===== src/rtl/multiply_control.sv =====
// multiply_control: Moore sequencer for a 4x4 shift-add DataUnit.
// Latches the operands on an accepted Start, steps the DataUnit through
// LOAD, four SHIFT and three ADD cycles, FINAL and DONE, then captures the product.
module multiply_control (
  input  logic       clock,
  input  logic       reset,
  input  logic       Start,
  input  logic [3:0] MultiplicantIn,
  input  logic [3:0] MultiplierIn,
  input  logic [7:0] Product,
  output logic [3:0] Multiplicant,
  output logic [3:0] Multiplier,
  output logic [2:0] Shift1,
  output logic [2:0] Shift0,
  output logic       Busy,
  output logic       Done,
  output logic [7:0] Result,
  output logic       ResultValid
);

  typedef enum logic [2:0] {
    IDLE  = 3'd0,
    LOAD  = 3'd1,
    SHIFT = 3'd2,
    ADD   = 3'd3,
    FINAL = 3'd4,
    DONE  = 3'd5
  } state_t;

  state_t     state, state_n;
  logic [1:0] cnt;

  // Control code for a state: {Shift1, Shift0}.
  function automatic logic [5:0] codes(input state_t s);
    case (s)
      LOAD:    codes = {3'b101, 3'b101};
      SHIFT:   codes = {3'b010, 3'b010};
      ADD:     codes = {3'b111, 3'b000};
      FINAL:   codes = {3'b011, 3'b000};
      default: codes = {3'b000, 3'b000};
    endcase
  endfunction

  // Next-state logic; DONE and any unused encoding fall back to IDLE.
  always_comb begin
    state_n = IDLE;
    case (state)
      IDLE:    state_n = Start ? LOAD : IDLE;
      LOAD:    state_n = SHIFT;
      SHIFT:   state_n = (cnt == 2'd3) ? FINAL : ADD;
      ADD:     state_n = SHIFT;
      FINAL:   state_n = DONE;
      default: state_n = IDLE;
    endcase
  end

  // State, counter, operand/result registers and Moore outputs registered
  // from the next state so they line up with the state they describe.
  always_ff @(posedge clock or negedge reset) begin
    if (!reset) begin
      state        <= IDLE;
      cnt          <= 2'd0;
      Multiplicant <= 4'd0;
      Multiplier   <= 4'd0;
      Shift1       <= 3'b000;
      Shift0       <= 3'b000;
      Busy         <= 1'b0;
      Done         <= 1'b0;
      Result       <= 8'h00;
      ResultValid  <= 1'b0;
    end else begin
      state            <= state_n;
      {Shift1, Shift0} <= codes(state_n);
      Busy             <= (state_n != IDLE);
      Done             <= (state_n == DONE);
      // Start is only looked at in IDLE; accepting it latches operands,
      // clears the iteration count and retires the previous result.
      if (state == IDLE && Start) begin
        Multiplicant <= MultiplicantIn;
        Multiplier   <= MultiplierIn;
        cnt          <= 2'd0;
        ResultValid  <= 1'b0;
      end
      if (state == ADD)
        cnt <= cnt + 2'd1;
      // Product is taken verbatim from the DataUnit on the way out of DONE.
      if (state == DONE) begin
        Result      <= Product;
        ResultValid <= 1'b1;
      end
    end
  end

endmodule


===== config.mk =====
export PLATFORM = asap7
export DESIGN_NAME = multiply_control
export DESIGN_NICKNAME = d
export VERILOG_FILES = /design/src/rtl/multiply_control.sv
export SDC_FILE = /design/constraint.sdc
export NUM_CORES = 1
export LEC_CHECK = 0
export ABC_CLOCK_PERIOD_IN_PS = 580
export BUFFER_PORTS_ARGS = -buffer_cell BUFx4_ASAP7_75t_R
export CORE_ASPECT_RATIO = 0.75
export CORE_MARGIN = 2
export CORE_UTILIZATION = 38
export CORNER = WC
export DETAILED_ROUTE_END_ITERATION = 7
export GPL_TIMING_DRIVEN = 0
export PLACE_DENSITY_LB_ADDON = 0.08
export SLEW_MARGIN = 40
export SYNTH_ARGS = -nofsm -noshare
export SYNTH_HDL_FRONTEND = slang
export SYNTH_SLANG_ARGS = --single-unit

===== constraint.sdc =====
# times in ps, capacitances in fF
create_clock -name clock -period 580 [get_ports clock]
set_input_delay 116 -clock clock [delete_from_list [all_inputs] [get_ports clock]]
set_output_delay 116 -clock clock [all_outputs]
set_load 2 [all_outputs]

==> metrics, run 1 <==
status=finished clean; Yosys top cell by area=DFFASRHQNx1; clock root buffer=BUFx2; placed cells=roughly 250; CTS tree=done; Ports=44; routed vias/inst=5.42; first-pass GRT wire length=641 um; DIE HEIGHT=around 10 um; final instance area=about 27 um2; die footprint=125 um2; CP endpoint kind=output port; post-synth top area share=a little under three fifths; clk sinks=29; post-DP HPWL=309 um; starting density of the core=40.0%; CTS clk-pin slew, worst paths=44 ps; Final Hold Viols=0; WS Path Type=flip-flop to output port; Peak Freq=2720 MHz; dpl cell area=approximately 26 um2; Setup TNS Final=0 ps; top-count cell post-synth=DFFASRHQNx1; clock latency on the worst-skew pair=73 ps; worst min path class=primary input to asynchronous set/reset pin; CTS resizes=0; RePlAce Congestion=between 0.5 and 0.6; Total GRT Usage=around 4.0%; Max Slew Vio Count=0; synth warn=1; ys flop type=DFFASRHQNx1; Area contributors post-synth=DFFASRHQNx1 (57%), OA21x2 (7.4%), INVx1 (6.1%); nets=around 230; Mapped Avg Cell Area=roughly 0.15 um2; width of the die=roughly 12 um; # DRC=0; synthesis-to-layout area growth=40.4%; Longest Clk Path Bufs=2; DR WL/cell=1.57 um; final std cells w/o fill=253; vias in the first global route=around 1300; initial DRC count=46; vias post-DR=between 1000 and 1500; Leak Pwr=just under 0.3 uW; fin util=a little under three fifths; n_diodes=0; Worst EP required=about 460 ps; WL final=around 400 um; Worst Tran Pin Value=108 ps; setup violators final=0; share of cells above drive strength 1=between 40% and 50%; asr flop ratio synth=100%; hold buffers post-CTS=0; Peak VDD IR=0.00269 V; pwr dens=approximately 8900 nW/um2; Rows=22; Yosys reg bits=29; register area share after synthesis=between 50% and 60%; Post-CTS Setup Bufs=0; min cycle time layout=about 370 ps; Netlist cell types=18; crit share post-route=~63%; CP Data Arrival Time=~250 ps; maxcap violations=0; Core Region=48.4 um2; Post-synth top cells=DFFASRHQNx1 (29), INVx1 (27), OA21x2 (14); Synth Instances=130; Slew HR=between 60% and 70%; H-Tree Depth=2; PortBufs=43; Post-Syn Area=19.4 um2; Worst Skew=6.64 ps; CP startpoint kind=flip-flop; largest net degree at the start of global routing=30; Crit Path Max Fanout=2; total grt overflow=0; DRT antenna net count=0; RSZ-0062 raised after global routing=no; Pre-antenna DRT Iters=3; CTS Buf Count=5
area by class of cell:
type	instances	area [um2]
Tap cell	44	1.28
Timing Repair Buffer	43	4.39
Multi-Input combinational cell	62	5.99
Inverter	28	1.24
Fill cell	279	21.3
Clock buffer	8	0.919
Buffer	10	1.09
Sequential cell	29	11.0
Tie cell	29	1.27
worst max-delay path: stages, from the launching register on:
cell and delay, ps:
DFFASRHQNx1 108, INVx1 28, BUFx4 43
power breakdown:
group          internal, uW  switching, uW
Sequential             73.0           11.1
Combinational          68.4           52.2
Clock                  21.5           15.6
Total                   163           78.9
cell families after synthesis:
group	Yosys count	share of synthesized area [%]
buf+inv	38	12.0
simple gates	32	15.1
compound gates	30	15.8
flops	29	56.8
other cells	1	0.226
cells in the final DEF, fill, tap and decap left out:
cell type / count
INVx1: 27
BUFx10: 1
BUFx2: 10
AO21x1: 8
BUFx4: 43
BUFx6f: 5
TIEHIx1: 29
AND3x1: 5
BUFx8: 2
OR4x1: 8
AND4x1: 1
OA21x2: 14
AND2x2: 4
OAI21x1: 5
DFFASRHQNx1: 29
INVx2: 1
OR2x2: 3
OR3x1: 2
OA211x2: 3
NOR2x1: 8
NAND2x1: 1
metrics by stage:
step	hold slack (ps)	power, uW	setup slack, ps
after floorplan	87.8	166	272
after detailed placement	105	208	239
after global routing	49.7	252	200
final	51.9	242	212
after CTS	54.2	244	209
after global placement	106	206	239
final timing paths:
path,start,end,slack (ps),cells past startpoint
setup / recovery,ResultValid,ResultValid,212,2
hold / removal,reset,Multiplier[0],52,1
setup reg to reg,state[2],Result[6],231,3
hold reg to reg,Multiplier[2],Multiplier[2],105,2
max in group asynchronous,reset,Result[2],489,1
min in group clock,MultiplierIn[3],Multiplier[3],79,2
per-layer routing:
| metal | wire (um) | vias to the layer above | share of wire, % | global-route usage [%] |
|---|---|---|---|---|
| M1 | - | 535 | - | - |
| M2 | 155 | 719 | 39 | 8.54 |
| M4 | 39 | 30 | 9.8 | 2.52 |
| M7 | 0 | - | 0 | 0 |
| M6 | 0 | 0 | 0 | 0 |
| M5 | 29 | 0 | 7.3 | 1.90 |
| M3 | 172 | 87 | 43 | 6.94 |
registers in the layout (all words and copies together) (netlist names), 2 cells and up:
name,cells
cnt,2
Multiplicant,4
Shift1,3
state,3
Multiplier,4
Shift0,2
Result,8
Note: power is estimated with default switching activity, not from simulation.
==> run 2, diff against run 1 <==
--- a/config.mk
+++ b/config.mk
@@ -5,7 +5,7 @@
 export SDC_FILE = /design/constraint.sdc
 export NUM_CORES = 1
 export LEC_CHECK = 0
-export ABC_CLOCK_PERIOD_IN_PS = 580
+export ABC_CLOCK_PERIOD_IN_PS = 340
 export BUFFER_PORTS_ARGS = -buffer_cell BUFx4_ASAP7_75t_R
 export CORE_ASPECT_RATIO = 0.75
 export CORE_MARGIN = 2
==> constraint.sdc (replaced) <==
# times in ps, capacitances in fF
create_clock -name clock -period 340 [get_ports clock]
set_input_delay 68 -clock clock [delete_from_list [all_inputs] [get_ports clock]]
set_output_delay 68 -clock clock [all_outputs]
set_load 2 [all_outputs]
==> metrics, run 2 (synthesis gave the netlist of run 1 again) <==
placed cells=245 (unchanged); Biggest register=Result; Final Hold Viols=0 (unchanged); Core Region=48.4 um2 (unchanged); clock latency on the worst-skew pair=73 ps (about the same); Worst Skew=6.74 ps (+0.0993 ps); synthesis-to-layout area growth=40.7%; Ports=44 (unchanged); Rows=22 (unchanged); status=finished clean; largest net degree at the start of global routing=30 (unchanged); total grt overflow=0 (unchanged); Worst Tran Pin Value=108 ps (+0.296 ps); CTS resizes=0 (unchanged); CTS clk-pin slew, worst paths=44 ps (about the same); Top Metal Used=M5; Peak VDD IR=0.00459 V (+71%); RSZ-0062 raised after global routing=no; n_diodes=0 (unchanged); first-pass GRT wire length=644 um (+0.47%); CP startpoint kind=flip-flop; Psw=135 uW (+71%); PortBufs=43 (unchanged); most frequent cells in the layout=BUFx4 (43), DFFASRHQNx1 (29), TIEHIx1 (29); nets=228 (+0.44%); Sw Ratio=32.6% (+0.052 points); DRT antenna net count=0 (unchanged); CP Data Arrival Time=374 ps (+123 ps); width of the die=12.2 um (unchanged); maxcap violations=0 (unchanged); crit share post-route=between 90% and 100%; clock root buffer=BUFx2; Internal Power=278 uW (+71%); routed vias/inst=5.47 (+0.91%); Reg-to-Reg Start=state[2]; RePlAce Congestion=0.521 (unchanged); Peak Freq=roughly 3000 MHz; max FFs per register=8 (unchanged); wl on M2=157 um (+1.3%); R2R Path End=Result[6]; Pre-antenna DRT Iters=2 (-1); WL M4=40 um (+2.6%); pwr dens=15200 nW/um2 (+71%); share of cells above drive strength 1=41.4% (+0.28 points); R2R depth=3 (unchanged); vias in the first global route=1326 (+0.53%); Max Slew Vio Count=0 (unchanged); clock network fraction of total power=15.3% (about the same); Comb pwr share=50.1% (+0.2 points); Longest Clk Path Bufs=2 (unchanged); initial DRC count=47 (+2.2%); worst min path class=primary input to asynchronous set/reset pin; Slew HR=66.3% (-0.093 points); clk sinks=29 (unchanged); CTS Buf Count=5 (unchanged); # DRC=0 (unchanged); Top Registers=Result x8, Multiplicant x4, Multiplier x4; post-DP HPWL=309 um (unchanged); commonest non-fill, non-tap cell in the layout=BUFx4; WL final=400 um (+0.76%); Total GRT Usage=4.03% (+0.011 points); starting density of the core=40.0% (unchanged); vias post-DR=1389 (+1.3%); DR WL/cell=1.57 um (+0.36%); M3 wire length=172 um (unchanged); sequential share of power=34.5% (-0.3 points); WS Path Type=flip-flop to flip-flop; Register-to-Register Setup Slack=12 ps (-220 ps); CP endpoint kind=flip-flop; DIE HEIGHT=10.2 um (unchanged); Crit Path Max Fanout=9 (+7); min cycle time layout=328 ps; CTS tree=done; Leak Pwr=0.293 uW (+0.47%); H-Tree Depth=2 (unchanged); setup violators final=0 (unchanged); final std cells w/o fill=254 (+0.40%); die footprint=125 um2 (unchanged); Worst EP required=386 ps (-78 ps); Setup TNS Final=0 ps (unchanged)
==> run 2: cell types whose count changed in the layout (fill, tap and decap cells not counted) <==
cell / previous run / this run
BUFx2: 10 / 11
==> run 2: layer usage <==
layer  up-vias  GRT usage [%]
M1         537              -
M2         738           8.54
M3          85           6.99
M4          29           2.52
M5           0           1.90
M6           0              0
M7           -              0
==> run 2: timing repair <==
item | in CTS | in global routing
hold buffers | 0 | 0
setup endpoints to repair | 8 | 0
setup buffers | 1 | 0
==> run 2: how the worst max path moves through the flow <==
stage               startpoint         to  slack [ps]  depth (start not counted)
floorplan             state[2]  Result[0]          32                          3
global placement      state[2]  Result[4]           3                          3
detailed placement    state[2]  Result[6]           2                          3
CTS                   state[2]  Result[6]          14                          3
global route          state[2]  Result[3]         0.5                          3
finish                state[2]  Result[6]          12                          3
==> run 2: stage by stage <==
stage               cell area (um2)  worst slack, ps  util, %  hold WS, ps  total power (uW)
detailed placement             26.3             1.98     54.2         98.1               354
global placement               26.3             3.40     54.2         96.4               352
floorplan                      20.6             32.4        -         39.8               283
global route                   27.3            0.480     56.3         1.69               430
CTS                            27.3             13.6     56.3         6.16               418
finish                         27.3             11.7     56.3         3.26               414
==> run 2: final cells by class <==
class | count | area [um2]
tie | 29 | 1.27
multi-input combinational | 62 | 5.99
buffer | 10 | 1.09
fill | 277 | 21.2
inverter | 28 | 1.24
tap | 44 | 1.28
timing repair buffer | 44 | 4.46
clock buffer | 8 | 0.919
sequential | 29 | 11.0
==> run 2: power groups by stage <==
stage / Combinational (uW) / Clock [uW] / Sequential [uW]
2_1_floorplan: 139 / 0 / 144
3_3_place_gp: 206 / 0 / 146
3_5_place_dp: 208 / 0 / 146
4_1_cts: 210 / 64.1 / 143
5_1_grt: 219 / 66.8 / 145
6_report: 207 / 63.5 / 143
==> run 2: critical path, stage by stage, from the launching register on <==
cell and delay [ps]:
DFFASRHQNx1 119, INVx2 48, AND3x1 81, OA21x2 50
==> run 3, diff against run 2 <==
--- a/config.mk
+++ b/config.mk
@@ -11,9 +11,11 @@
 export CORE_MARGIN = 2
 export CORE_UTILIZATION = 38
 export CORNER = WC
+export CTS_BUF_LIST = BUFx4_ASAP7_75t_R BUFx8_ASAP7_75t_R
 export DETAILED_ROUTE_END_ITERATION = 7
 export GPL_TIMING_DRIVEN = 0
-export PLACE_DENSITY_LB_ADDON = 0.08
+export PLACE_DENSITY = 0.71
+export RECOVER_POWER = 25
 export SLEW_MARGIN = 40
 export SYNTH_ARGS = -nofsm -noshare
 export SYNTH_HDL_FRONTEND = slang
==> metrics, run 3 (synthesis gave the netlist of run 1 again) <==
Pre-antenna DRT Iters=2 (unchanged); H-Tree Depth=2 (unchanged); CP endpoint kind=flip-flop; sequence of cells on the critical path=BUFx6f -> OR2x2 -> OR3x1 -> OA211x2 -> BUFx6f; sequential share of power=35.0% (+0.5 points); crit share post-route=94.2% (-2.3 points); Crit-path slowest cell=DFFASRHQNx1; largest net degree at the start of global routing=30 (unchanged); multi-input logic area=5.99 um2 (unchanged); # DRC=0 (unchanged); starting density of the core=40.0% (unchanged); WL final=384 um (-4.0%); most used cell, CP=BUFx6f; placed cells=245 (unchanged); Worst EP required=411 ps (+25 ps); final std cells w/o fill=255 (+0.39%); DRT antenna net count=0 (unchanged); clock root buffer=BUFx4; clock network fraction of total power=14.3% (-1.0 points); pwr dens=15100 nW/um2 (-0.76%); status=finished clean; total grt overflow=0 (unchanged); DIE HEIGHT=10.2 um (unchanged); Peak Freq=3120 MHz (+2.5%); Internal Power=276 uW (-0.82%); post-DP HPWL=307 um (-0.68%); CTS Buf Count=5 (unchanged); CTS tree=done; Reg area=11.0 um2 (unchanged); Tot Pwr=411 uW (-0.81%); share of cells above drive strength 1=41.7% (+0.28 points); crit path launch=state[1]; Setup TNS Final=0 ps (unchanged); PortBufs=43 (unchanged); Reg-to-Reg Start=state[1]; Max Slew Vio Count=0 (unchanged); first-pass GRT wire length=642 um (-0.31%); initial DRC count=20 (-57%); routed vias/inst=5.53 (+1.0%); Final Hold Viols=0 (unchanged); # fillers=275 (-0.72%); nets=229 (+0.44%); Total GRT Usage=4.06% (+0.028 points); RePlAce Congestion=0.534 (+2.5%); clk sinks=29 (unchanged); clock latency on the worst-skew pair=76 ps (+3 ps); CP Data Arrival Time=392 ps (+17 ps); DR WL/cell=1.51 um (-4.4%); commonest non-fill, non-tap cell in the layout=BUFx4; Comb pwr share=50.7% (+0.6 points); Rows=22 (unchanged); CTS clk-pin slew, worst paths=29 ps (-15 ps); Worst Skew=4.79 ps (-1.95 ps); Biggest register=Result; setup violators final=0 (unchanged); Sw Ratio=32.7% (about the same); Buffers & Inverters on Critical Path=2 (+1); Crit Path Max Fanout=10 (+1); vias in the first global route=1294 (-2.4%); vias post-DR=1409 (+1.4%); die footprint=125 um2 (unchanged); WS Path Type=flip-flop to flip-flop; min cycle time layout=320 ps (-7.96 ps); most frequent cells in the layout=BUFx4 (48), DFFASRHQNx1 (29), TIEHIx1 (29); Core Region=48.4 um2 (unchanged); CTS resizes=0 (unchanged); Psw=134 uW (-0.78%); Leak Pwr=0.292 uW (-0.21%); Peak VDD IR=0.00440 V (-4.2%); RSZ-0062 raised after global routing=no; Worst Tran Pin Value=186 ps (+78.5 ps); Longest Clk Path Bufs=2 (unchanged); n_diodes=0 (unchanged); Slew HR=41.8% (-25 points); CP max stage delay=101 ps (-18 ps); max FFs per register=8 (unchanged); CP delay by family, top=flip-flops; maxcap violations=0 (unchanged); Ports=44 (unchanged); width of the die=12.2 um (unchanged); worst min path class=primary input to asynchronous set/reset pin; Top Registers=Result x8, Multiplicant x4, Multiplier x4; CP startpoint kind=flip-flop; synthesis-to-layout area growth=40.7% (about the same); Fin Hold WS=22.9 ps (+19.6 ps)
run 3: changes by cell type in the layout (fill, tap and decap cells not counted):
cell	delta
BUFx4	+5
BUFx2	-3
INVx3	+1
BUFx10	-1
BUFx8	-1
run 3: layout make-up:
class	instances	share of cell area (%)
Tap cell	44	4.71
Tie cell	29	4.66
Clock buffer	7	2.89
Clock inverter	1	0.268
Timing Repair Buffer	45	16.5
Sequential cell	29	40.4
Inverter	28	4.55
Multi-Input combinational cell	62	22.0
Buffer	10	4.01
run 3: power groups by stage:
stage	combinational, uW	clock [uW]	sequential [uW]
after floorplan	139	0	144
after global placement	207	0	145
after detailed placement	208	0	146
after CTS	211	60.2	144
after global routing	220	63.1	146
final	208	58.8	144
run 3: final timing paths:
check / end / slack (ps) / cells past startpoint
max in group asynchronous: Multiplicant[1] / 274 / 1
hold / removal: Multiplier[2] / 23 / 1
hold reg to reg: Result[5] / 105 / 2
setup reg to reg: cnt[1] / 20 / 5
min in group clock: Multiplicant[0] / 32 / 2
setup / recovery: cnt[1] / 20 / 5
run 3: layer usage:
layer	track usage [%]	wire length [um]	up-vias
M6	0	0	0
M5	2.69	42	0
M2	8.14	135	743
M4	1.72	30	44
M7	0	0	-
M3	7.52	175	83
M1	-	-	539
run 3: timing repair:
action | in CTS | in global routing
hold buffers | 0 | 0
setup endpoints to repair | 3 | 0
setup buffers | 2 | 0
endpoints found under the hold margin | 0 | 0
run 3: per-stage QoR:
stage	instance area (um2)	worst slack, ps	util [%]
2_1_floorplan	20.6	32.4	-
3_3_place_gp	26.3	2.76	54.2
3_5_place_dp	26.3	1.36	54.2
4_1_cts	27.3	21.5	56.3
5_1_grt	27.2	7.29	56.2
6_report	27.2	19.7	56.2
